### config.mk
export PLATFORM = asap7
export DESIGN_NAME = param_shift_register_flat
export DESIGN_NICKNAME = d
export VERILOG_FILES = /design/src/rtl/param_shift_register_pkg.sv /design/src/rtl/param_shift_register_if.sv /design/src/rtl/param_shift_register_bit.sv /design/src/rtl/param_shift_register.sv /design/src/flat_wrapper.sv
export SDC_FILE = /design/constraint.sdc
export NUM_CORES = 1
export LEC_CHECK = 0
export ABC_AREA = 0
export BUFFER_PORTS_ARGS = -buffer_cell BUFx2_ASAP7_75t_R
export CORE_ASPECT_RATIO = 0.8
export CORE_MARGIN = 1
export CORE_UTILIZATION = 45
export CORNER = TC
export CTS_BUF_LIST = BUFx8_ASAP7_75t_R
export DETAILED_ROUTE_END_ITERATION = 7
export PLACE_DENSITY = 0.71
export SLEW_MARGIN = 0
export SYNTH_ARGS = -nofsm -noshare
export SYNTH_HDL_FRONTEND = slang
export SYNTH_SLANG_ARGS = --single-unit
### constraint.sdc
# times in ps, capacitances in fF
create_clock -name clk -period 205 [get_ports clk]
set_input_delay 41 -clock clk [delete_from_list [all_inputs] [get_ports clk]]
set_output_delay 41 -clock clk [all_outputs]
set_load 3 [all_outputs]
### src/rtl/param_shift_register_pkg.sv
// rtl/param_shift_register_pkg.sv - shared types and helpers for the universal shift register
//
// Purpose : operation codes, sequencer states, per-bit next-value selects and
//           the mode classification helpers used by the top and the bit cell.
// Ports   : none (package).
package shreg_pkg;

  typedef enum logic [2:0] {
    MODE_HOLD  = 3'b000,
    MODE_LOAD  = 3'b001,
    MODE_SHL   = 3'b010,
    MODE_SHR   = 3'b011,
    MODE_ROL   = 3'b100,
    MODE_ROR   = 3'b101,
    MODE_ASR   = 3'b110,
    MODE_CLEAR = 3'b111
  } mode_t;

  typedef enum logic [1:0] {
    ST_IDLE = 2'd0,
    ST_RUN  = 2'd1,
    ST_DONE = 2'd2
  } state_t;

  // Per-bit next-value source. LEFT takes the lower neighbour (shift towards
  // the MSB), RIGHT takes the upper neighbour (shift towards the LSB).
  typedef enum logic [2:0] {
    SEL_HOLD  = 3'd0,
    SEL_LOAD  = 3'd1,
    SEL_LEFT  = 3'd2,
    SEL_RIGHT = 3'd3,
    SEL_ZERO  = 3'd4
  } sel_t;

  localparam logic DIR_LEFT  = 1'b0;
  localparam logic DIR_RIGHT = 1'b1;

  // Non-shift modes count as left so sout shows the MSB after load/clear/hold.
  function automatic logic dir_of(mode_t m);
    case (m)
      MODE_SHR, MODE_ROR, MODE_ASR: dir_of = DIR_RIGHT;
      default:                      dir_of = DIR_LEFT;
    endcase
  endfunction

  function automatic logic is_shift(mode_t m);
    case (m)
      MODE_SHL, MODE_SHR, MODE_ROL, MODE_ROR, MODE_ASR: is_shift = 1'b1;
      default:                                          is_shift = 1'b0;
    endcase
  endfunction

endpackage

### src/rtl/param_shift_register_if.sv
// rtl/param_shift_register_if.sv - request/data bundle of the universal shift register
//
// Purpose : groups the operation request, data and status signals.
// Signals : start, mode, count, D, sin (requester -> register);
//           Q, sout, busy, done (register -> requester).
// Modports: master = requester side, slave = shift register side.
interface param_shift_register_if #(
  parameter int WIDTH = 8,
  parameter int CNT_W = $clog2(WIDTH + 1)
);
  logic             start;
  logic [2:0]       mode;
  logic [CNT_W-1:0] count;
  logic [WIDTH-1:0] D;
  logic             sin;
  logic [WIDTH-1:0] Q;
  logic             sout;
  logic             busy;
  logic             done;

  modport master (
    output start, mode, count, D, sin,
    input  Q, sout, busy, done
  );

  modport slave (
    input  start, mode, count, D, sin,
    output Q, sout, busy, done
  );
endinterface

### src/rtl/param_shift_register_bit.sv
// rtl/param_shift_register_bit.sv - one storage bit with its next-value mux
//
// Purpose : selects hold/load/lower-neighbour/upper-neighbour/zero and registers it.
// Ports   : clk_i, rst_i (async, active-high), sel_i (next-value source),
//           load_i (parallel data bit), lower_i (bit shifted in on a left shift),
//           upper_i (bit shifted in on a right shift), q_o (stored bit).
module shreg_bit
  import shreg_pkg::*;
(
  input  logic clk_i,
  input  logic rst_i,
  input  sel_t sel_i,
  input  logic load_i,
  input  logic lower_i,
  input  logic upper_i,
  output logic q_o
);

  logic q_q;
  logic q_d;

  always_comb begin
    q_d = q_q;
    case (sel_i)
      SEL_LOAD:  q_d = load_i;
      SEL_LEFT:  q_d = lower_i;
      SEL_RIGHT: q_d = upper_i;
      SEL_ZERO:  q_d = 1'b0;
      default:   q_d = q_q;
    endcase
  end

  always_ff @(posedge clk_i or posedge rst_i) begin
    if (rst_i) begin
      q_q <= 1'b0;
    end else begin
      q_q <= q_d;
    end
  end

  assign q_o = q_q;

endmodule

### src/rtl/param_shift_register.sv
// rtl/param_shift_register.sv - WIDTH-bit universal shift register with shift sequencer
//
// Purpose : hold/load/clear/shift/rotate/arithmetic-shift register; a start
//           request runs a captured number of shifts, one per clock.
// Ports   : clk (rising edge), R (async active-high reset),
//           bus (slave modport: start, mode, count, D, sin in; Q, sout, busy, done out).
module param_shift_register
  import shreg_pkg::*;
#(
  parameter int WIDTH = 8,
  parameter int CNT_W = $clog2(WIDTH + 1)
) (
  input  logic                  clk,
  input  logic                  R,
  param_shift_register_if.slave bus
);

  localparam logic [CNT_W-1:0] WIDTH_C = CNT_W'(WIDTH);
  localparam logic [CNT_W-1:0] ONE_C   = CNT_W'(1);

  state_t           state_q, state_d;
  logic [CNT_W-1:0] rem_q,   rem_d;
  mode_t            mode_q,  mode_d;
  logic             dir_q,   dir_d;

  sel_t             sel;
  mode_t            req_mode;
  logic             left_in;
  logic             right_in;
  logic [WIDTH-1:0] q_w;

  assign req_mode = mode_t'(bus.mode);

  always_comb begin
    state_d = state_q;
    rem_d   = rem_q;
    mode_d  = mode_q;
    dir_d   = dir_q;
    sel     = SEL_HOLD;
    case (state_q)
      ST_IDLE: begin
        if (bus.start) begin
          mode_d  = req_mode;
          dir_d   = dir_of(req_mode);
          state_d = ST_DONE;
          if (is_shift(req_mode)) begin
            // Capture edge only arms the counter; shifting begins next edge.
            if (bus.count != '0) begin
              rem_d   = (bus.count > WIDTH_C) ? WIDTH_C : bus.count;
              state_d = ST_RUN;
            end
          end else if (req_mode == MODE_LOAD) begin
            sel = SEL_LOAD;
          end else if (req_mode == MODE_CLEAR) begin
            sel = SEL_ZERO;
          end
        end
      end
      ST_RUN: begin
        sel   = (dir_q == DIR_RIGHT) ? SEL_RIGHT : SEL_LEFT;
        rem_d = rem_q - ONE_C;
        if (rem_q == ONE_C) begin
          state_d = ST_DONE;
        end
      end
      ST_DONE: begin
        state_d = ST_IDLE;
      end
      default: begin
        state_d = ST_IDLE;
      end
    endcase
  end

  // Bits entering at the ends of the register: serial input for logical
  // shifts, the opposite end for rotates, the sign bit for ASR.
  always_comb begin
    left_in  = bus.sin;
    right_in = bus.sin;
    if (mode_q == MODE_ROL) begin
      left_in = q_w[WIDTH-1];
    end
    case (mode_q)
      MODE_ROR: right_in = q_w[0];
      MODE_ASR: right_in = q_w[WIDTH-1];
      default:  right_in = bus.sin;
    endcase
  end

  always_ff @(posedge clk or posedge R) begin
    if (R) begin
      state_q <= ST_IDLE;
      rem_q   <= '0;
      mode_q  <= MODE_HOLD;
      dir_q   <= DIR_LEFT;
    end else begin
      state_q <= state_d;
      rem_q   <= rem_d;
      mode_q  <= mode_d;
      dir_q   <= dir_d;
    end
  end

  for (genvar i = 0; i < WIDTH; i++) begin : g_bit
    logic lower;
    logic upper;
    if (i == 0) begin : g_lo
      assign lower = left_in;
    end else begin : g_lo
      assign lower = q_w[i-1];
    end
    if (i == WIDTH - 1) begin : g_hi
      assign upper = right_in;
    end else begin : g_hi
      assign upper = q_w[i+1];
    end
    shreg_bit u_bit (
      .clk_i   (clk),
      .rst_i   (R),
      .sel_i   (sel),
      .load_i  (bus.D[i]),
      .lower_i (lower),
      .upper_i (upper),
      .q_o     (q_w[i])
    );
  end

  assign bus.Q    = q_w;
  assign bus.sout = (dir_q == DIR_RIGHT) ? q_w[0] : q_w[WIDTH-1];
  assign bus.busy = (state_q != ST_IDLE);
  assign bus.done = (state_q == ST_DONE);

endmodule

### src/flat_wrapper.sv
// flat-port wrapper written by rule: the top's interface ports become plain ports
module param_shift_register_flat import shreg_pkg::*;
#(
  parameter int WIDTH = 8,
  parameter int CNT_W = $clog2(WIDTH + 1)
)
  (clk, R, bus_start, bus_mode, bus_count, bus_D, bus_sin, bus_Q, bus_sout, bus_busy, bus_done);
  param_shift_register_if #(.WIDTH(WIDTH), .CNT_W(CNT_W)) bus_i ();
  input  logic clk;
  input  logic R;
  input wire logic [$bits(bus_i.start)-1:0] bus_start;
  input wire logic [$bits(bus_i.mode)-1:0] bus_mode;
  input wire logic [$bits(bus_i.count)-1:0] bus_count;
  input wire logic [$bits(bus_i.D)-1:0] bus_D;
  input wire logic [$bits(bus_i.sin)-1:0] bus_sin;
  output wire logic [$bits(bus_i.Q)-1:0] bus_Q;
  output wire logic [$bits(bus_i.sout)-1:0] bus_sout;
  output wire logic [$bits(bus_i.busy)-1:0] bus_busy;
  output wire logic [$bits(bus_i.done)-1:0] bus_done;
  assign bus_i.start = bus_start;
  assign bus_i.mode = bus_mode;
  assign bus_i.count = bus_count;
  assign bus_i.D = bus_D;
  assign bus_i.sin = bus_sin;
  assign bus_Q = bus_i.Q;
  assign bus_sout = bus_i.sout;
  assign bus_busy = bus_i.busy;
  assign bus_done = bus_i.done;
  param_shift_register #(.WIDTH(WIDTH), .CNT_W(CNT_W)) u_core (.clk(clk), .R(R), .bus(bus_i));
endmodule
==> results of run 1 <==
[critical path: stages (launching register included)]
cell         delay [ps]
DFFASRHQNx1          69
BUFx6f               27
NAND2x2              10
OA21x2               24
BUFx6f               17
[sequential cells by signal, indices dropped and copies added, names as in the netlist]
name and flops:
u_core.g_bit.u_bit.q_o 8, u_core.state_q 2, u_core.dir_q 1, u_core.mode_q 3, u_core.rem_q 4
[routing by layer]
metal	wire length, um	global-route usage [%]
M3	209	14.5
M6	0	0
M5	13	2.09
M2	156	14.6
M7	0	0
M4	46	2.77
[stage by stage]
step	power (mW)	cells	hold WS, ps
global route	1.05	268	35.8
floorplan	0.713	174	48.9
global placement	0.800	251	76.4
CTS	1.01	267	32.0
finish	1.02	268	31.1
detailed placement	0.811	251	77.8
[layout by cell type (no fill, tap or decap), types with 2 or more instances in the layout]
cell	synthesis	final
AND3x1	6	5
DFFASRHQNx1	18	18
AO32x1	8	8
BUFx2	9	25
OR4x1	3	3
AND2x2	4	4
TIEHIx1	1	18
INVx1	18	18
BUFx3	0	27
NAND2x1	7	5
NAND2x2	1	3
AOI21x1	3	3
OA211x2	4	4
AO31x2	2	2
NOR2x1	9	9
OAI21x1	2	2
NAND3x1	2	2
BUFx6f	5	13
OA21x2	15	15
AND4x1	4	4
BUFx8	0	4
OR2x2	3	3
AO21x1	17	17
[cell type report]
class | count | area share, %
Timing Repair Buffer | 65 | 22.1
Multi-Input combinational cell | 101 | 39.9
Inverter | 20 | 3.39
Tap cell | 42 | 4.45
Clock buffer | 4 | 2.54
Tie cell | 18 | 2.86
Sequential cell | 18 | 24.8
[power by group]
group / total (mW) / switching (mW) / internal [mW]
logic: 0.693 / 0.316 / 0.378
clock network: 0.101 / 0.0348 / 0.0660
registers: 0.225 / 0.0379 / 0.187
[logic make-up (layout without fill, tap and decap cells)]
group           after synthesis  count (layout)  synth area share, %
buf+inv                      37              89                 13.2
compound gates               58              58                 32.3
other cells                   1              18                0.216
xor+xnor                      1               1                0.863
flops                        18              18                 33.6
simple gates                 42              42                 19.8
[worst min-delay path by stage]
| stage | startpoint | end | slack, ps | cells after the start |
|---|---|---|---|---|
| final | R | u_core.rem_q[1]$_DFFE_PP0P_ | 31 | 2 |
| after global routing | R | u_core.g_bit[5].u_bit.q_o$_DFFE_PP0P_ | 36 | 2 |
| after CTS | R | u_core.rem_q[0]$_DFFE_PP0P_ | 32 | 2 |
| after detailed placement | u_core.rem_q[3]$_DFFE_PP0P_ | u_core.rem_q[3]$_DFFE_PP0P_ | 78 | 2 |
| after global placement | u_core.rem_q[0]$_DFFE_PP0P_ | u_core.rem_q[0]$_DFFE_PP0P_ | 76 | 2 |
| after floorplan | bus_count[3] | u_core.rem_q[3]$_DFFE_PP0P_ | 49 | 2 |
[timing repair]
action,4_1_cts,5_1_grt
pin swaps,7,7
setup buffers,12,1
hold endpoints to repair,0,0
setup endpoints to repair,15,18
gates resized for setup,22,4
==> summary.md, run 1 <==
For the area taken by flip-flops and latches, the log shows 6.82 um2. Clock tree synthesis found a total of 18 sinks. 30 I/O pins were placed.

Data on the critical path is required at its endpoint by 164 ps. Power spread over the standard cell area amounts to 37000 mW/mm2. The proportion of register bits with asynchronous set or reset after synthesis was 100%.

The checks that failed: negative setup slack. Clock-pin slew was measured on the worst setup and hold paths at 15 ps. The kind of start point of the critical path was a flip-flop. The die boundary width is 9.51 um. Fill cells in the final layout number 220.

Wires add up to 425 um. The DRC violation total after the first TritonRoute iteration was 37; the number of distinct library cells after synthesis was 36. Insertion delay to the later sink of the worst-skew pair: 44 ps. Number of input and output port buffers inserted: 29.

The detail route stage leaves a number of antenna-violating nets equal to 0. Entering global routing, the biggest net connects 19 pins. Of the synthesized area, sequential elements account for 33.6%. The H-tree level count was 1; the maximum fanout along the worst path was 3. The worst IR drop on VDD came out at 11700 uV.

The tools report the root cell of the clock tree as BUFx8. The path class of the lowest-slack min-delay path is primary input to async pin. In this run the standard cell core region covers 42.3 um2. The run gives 0 as the residual DRC count.

Max-slew violation count: 0. The via count of the first global-routing pass is 1677. In this run the worst setup path begins at u_core.dir_q$_DFFE_PP0P_. The clock arrives with 1.25 ps of skew.

The number of cells traversed by the worst register-to-register path is 6. The via-per-instance ratio was 6.27; the number of storage elements in the synthesis netlist was 18. In this run the mean area of a mapped cell was 0.129 um2.

In this run the core area contains 21 standard-cell rows. Before antenna repair, the detailed router went through 4 iterations. The repair_antennas step left the layout with diodes totalling 0. The time the final worst path needs with I/O delays and setup was 234 ps; the aggregate global routing overflow was 0. For the final number of setup-violating endpoints, the log shows 18.

The relative area change from synthesis to final layout is 35.8%, and the highest achievable clock rate is 4270 MHz. Capture instance of the worst register-to-register path: u_core.g_bit[6].u_bit.q_o$_DFFE_PP0P_. The commonest cells after synthesis are 18 x DFFASRHQNx1, 18 x INVx1, 17 x AO21x1. TritonCTS built the clock tree. For the arrival time at the worst endpoint, the log shows 193 ps.

The capturing element of the worst setup path was bus_sout. After synthesis the cells add up to 20.3 um2. Critical path capture point type: a primary output.

The placed wire-length estimate is 333 um. The synthesized design spends more area on one cell type than any other, namely DFFASRHQNx1. The post-detailed-route wirelength per cell was 1.59 um; the share of post-route cells with drive strength above 1 was 47.8%. At the pin with the least slew margin, the transition time is 149 ps. The tools report the number of synthesis warnings as 1. The worst register-to-register path begins at u_core.dir_q$_DFFE_PP0P_. The finished cells cover 27.5 um2. The most used flip-flop cell after synthesis is DFFASRHQNx1. Setup repair after global routing could not meet its margin everywhere. The worst path uses 114% of the clock period. The flow ran to the end, but the final reports show violations. Once the floorplan was initialized, standard cells occupied 48.0% of the core. The net count of the finished layout is 246. The logs give -240 ps for the final sum of negative setup slack and 1680 for the routed via count. Yosys attributes the largest share of cell area to DFFASRHQNx1 34%, OA21x2 7.5%, AO21x1 7.3%, AO32x1 4.6%, INVx1 3.9%. The fraction of the core area covered by cells at the end of the flow came out at 65.2%. For the worst setup slack before clock tree synthesis, the log shows -9.28 ps. Setup slack on the worst reg-to-reg path comes out at -23 ps. The setup path with the least slack is of type flip-flop to primary output. The die span in y works out to 8.00 um. The logs give 0 for the number of max-cap violations and 157 for the number of cells produced by synthesis. Counting the buffers created by CTS gives 3. The congestion estimate from routability-driven global placement came to 0.519. The slack of the critical path is -29.2 ps.

The hold buffer count at cts is 0. The run gives 6.95% as the overall routing resource usage. The final hold violation count was 0; the wire length of the first global-routing pass was 702 um. The static leakage is 20.9 nW, and the area of the multi-input gates is 11.0 um2.

The maximum buffer depth of the clock tree was 2; the floorplan die area was 76.1 um2. The share of synthesized area in the top cell type comes to 33.6%. Once placement finished, the instance area stood at 24.8 um2. The headroom to the max-slew limit is 53.4%.
(Power assumes the default switching activity.)
==> run 2, diff against run 1 <==
--- a/config.mk
+++ b/config.mk
@@ -9,11 +9,12 @@
 export BUFFER_PORTS_ARGS = -buffer_cell BUFx2_ASAP7_75t_R
 export CORE_ASPECT_RATIO = 0.8
 export CORE_MARGIN = 1
-export CORE_UTILIZATION = 45
+export CORE_UTILIZATION = 52
 export CORNER = TC
 export CTS_BUF_LIST = BUFx8_ASAP7_75t_R
 export DETAILED_ROUTE_END_ITERATION = 7
-export PLACE_DENSITY = 0.71
+export HOLD_SLACK_MARGIN = 6.0
+export PLACE_DENSITY = 0.8
 export SLEW_MARGIN = 0
 export SYNTH_ARGS = -nofsm -noshare
 export SYNTH_HDL_FRONTEND = slang
==> run 2 against run 1 <==
Via count is 0.65% higher. Largest cell class unchanged. Critical path depth increased by 1. Combinational power rose by 2%. Sequential power is essentially flat. Hold slack improved by 1.5 ps. Critical endpoint is now bus_done. Final cell count down 0.37%. Non-clock buffer count rose by 1. Die area shrank 10%. Total power is 1.1% higher. Clock power about the same. Critical path type unchanged. Flip-flop and latch count stayed put. The flow still finishes with violations (negative setup slack). Cell area decreased by 0.11%.
==> summary.md, run 2 (same netlist as run 1, synthesis figures left out) <==
The via count of the first global-routing pass came out at 1598 (-4.7%). STA classifies the critical path endpoint as a primary output. The final sum of negative setup slack was -260 ps (-20.4 ps).

TritonCTS built the clock tree. Share of post-route cells with drive strength above 1: 48.0% (+0.23 points). The max-slew violation count is 0 (unchanged), and the maximum fanout along the worst path is 2 (-1). The tree is rooted in a BUFx8. The total power per unit cell area came out at 37400 mW/mm2 (+1.2%). The logs give 192 (-13%) for the total of fill cells in the finished design and 0.530 (+2.1%) for the routability-driven placement congestion ratio. The tools report the highest achievable clock rate as 4270 MHz (about the same). The tools report the overall routing resource usage as 8.23% (+1.3 points). For the hold buffer count at cts, the log shows 0 (unchanged).

For the clock net sink count, the log shows 18 (unchanged). The logs give 719 um (+2.4%) for the wire length of the first global-routing pass and 247 (+0.41%) for the net count of the finished layout. The insertion delay to the later sink of the worst-skew pair came out at 44 ps (about the same).

For the number of standard-cell rows in the floorplan, the log shows 20 (-4.8%). The number of max-cap violations is 0 (unchanged). For the total clock buffers created by CTS, the log shows 3 (unchanged). For the worst IR drop on VDD, the log shows 10900 uV (-6.6%).

Core region area: 37.3 um2 (-12%). The run gives 1.30 ps (+0.0467 ps) as the worst clock skew. STA classifies the critical path startpoint as a flip-flop. The run finished, with violations left.

The run gives 68.1 um2 (-10%) as the floorplan die area. The placed cell count was 249 (-0.80%). The switching part of the total power works out to 38.3% (+0.13 points). The number of antenna diodes is 0 (unchanged), and the internal power of the cells is 0.636 mW (+0.86%). The number of nets still failing antenna checks after routing was 0 (unchanged). The placed wire-length estimate was 319 um (-4.0%); the die boundary width was 8.98 um (-5.5%). The area of the multi-input gates was 11.0 um2 (unchanged); the M2 track demand over resource in global routing was 19.1% (+4.5 points). The starting density of the core is 54.3% (+6.3 points), and the flip-flop count of the largest register after layout is 8 (unchanged). The headroom to the max-slew limit came out at 51.8% (-1.7 points). The fraction of power consumed by sequential logic came out at 21.9% (-0.2 points). The critical path required time is 164 ps (about the same). Slack of the critical path: -29.3 ps (-0.0200 ps).

The area taken by flip-flops and latches was 6.82 um2 (unchanged). Worst-case hold slack: 32.6 ps (+1.50 ps). The number of input and output port buffers inserted is 29 (unchanged), and the DRC violation total after the first TritonRoute iteration is 29 (-22%). The filler-free cell count of the finished design was 267 (-0.37%). H-tree level count: 1 (unchanged). The clock edge transition at the registers on the reported setup and hold paths came out at 15 ps (about the same). For the routed via count, the log shows 1691 (+0.65%). Relative to the synthesized area, the layout overhead comes to 35.7%. The final reports fail on negative setup slack.

For the arrival time at the worst endpoint, the log shows 193 ps (about the same). The path class of the tightest hold or removal check is primary input to async pin. M2 is the most crowded layer.

The worst setup path is of the flip-flop to primary output kind. The count of pins on the block boundary was 30 (unchanged). The via-per-instance ratio came out at 6.33 (+1.0%).

The combinational power share came out at 68.3% (+0.3 points). The logs give 1.03 mW (+1.1%) for the overall power consumption and 19 (unchanged) for the maximum number of pins on one net before global-route repair. The final number of setup-violating endpoints came out at 19 (+1).

The library cell used most frequently in the layout, excluding fill and tap cells, is BUFx3. The time the final worst path needs with I/O delays and setup is 234 ps (+0.0200 ps), and the first-pass iteration count of the detailed router is 4 (unchanged). The clock group share of total power came out at 9.8% (about the same). The die span in y came out at 7.59 um (-5.2%). In the layout the commonest cells are 29 x BUFx3, 25 x BUFx2, 18 x INVx1, 18 x DFFASRHQNx1, 18 x TIEHIx1. Residual DRC count: 0 (unchanged).

The post-detailed-route wirelength per cell came out at 1.63 um (+2.5%). The total detailed-routing wirelength was 434 um (+2.1%). Aggregate global routing overflow: 0 (unchanged). The final hold violation count is 0 (unchanged), and the switching component of the power is 0.394 mW (+1.4%). The logs give 3.34% (+0.57 points) for the global-route track usage on M4 and 20.8 nW (-0.35%) for the static leakage. The tools report the maximum buffer depth of the clock tree as 2 (unchanged).

Setup repair after global routing could not meet its margin everywhere. Slew of the pin with the lowest slew margin: 154 ps (+5.28 ps). Fraction of the cycle the final worst path needs: 114% (about the same).

The M3 capacity usage during global routing was 16.9% (+2.4 points).
==> run 2: layer usage <==
layer	wire length [um]	vias up
M1	-	671
M2	150	892
M3	220	119
M4	58	9
M5	6	0
M6	0	0
M7	0	-
==> run 2: metrics by stage <==
stage | util, % | worst slack, ps | instance area, um2
floorplan | - | -11.0 | 21.0
global placement | 66.5 | -8.76 | 24.8
detailed placement | 66.5 | -10.2 | 24.8
CTS | 72.4 | -27.9 | 27.0
global route | 73.7 | -32.0 | 27.5
finish | 73.7 | -29.3 | 27.5
==> run 2: layout make-up <==
| cell class | instances | share of cell area [%] |
|---|---|---|
| clock buffer | 4 | 2.54 |
| multi-input combinational | 101 | 40.0 |
| tap | 40 | 4.24 |
| sequential | 18 | 24.8 |
| timing repair buffer | 66 | 22.2 |
| inverter | 20 | 3.39 |
| tie | 18 | 2.86 |
==> run 2: power by group through the flow <==
stage	combinational [mW]	sequential, mW	clock (mW)
2_1_floorplan	0.477	0.236	0
3_3_place_gp	0.580	0.229	0
3_5_place_dp	0.588	0.231	0
4_1_cts	0.677	0.226	0.101
5_1_grt	0.732	0.228	0.106
6_report	0.704	0.225	0.101
==> run 2: worst max-delay path, cell delays in order, from the launching register on <==
cell and delay, ps:
DFFASRHQNx1 68, INVx2 17, BUFx6f 19, BUFx6f 16, NOR2x2 8, BUFx6f 19
==> run 2: repair_timing <==
action,4_1_cts,5_1_grt
setup endpoints to repair,11,19
pin swaps,4,3
resized for setup,14,5
setup buffers,11,3
==> run 2: worst paths after layout <==
| check | from | end | slack, ps | cells after the start |
|---|---|---|---|---|
| worst min-delay path | R | u_core.g_bit[5].u_bit.q_o$_DFFE_PP0P_ | 33 | 2 |
| worst max-delay path | u_core.state_q[0]$_DFFE_PP0P_ | bus_done | -29 | 5 |
| max in group asynchronous | R | u_core.mode_q[1]$_DFFE_PP0P_ | 146 | 2 |
| worst max register to register | u_core.state_q[0]$_DFFE_PP0P_ | u_core.g_bit[7].u_bit.q_o$_DFFE_PP0P_ | -21 | 6 |
| min in group clk | bus_mode[1] | u_core.mode_q[1]$_DFFE_PP0P_ | 34 | 2 |
| worst min register to register | u_core.rem_q[3]$_DFFE_PP0P_ | u_core.rem_q[3]$_DFFE_PP0P_ | 78 | 2 |
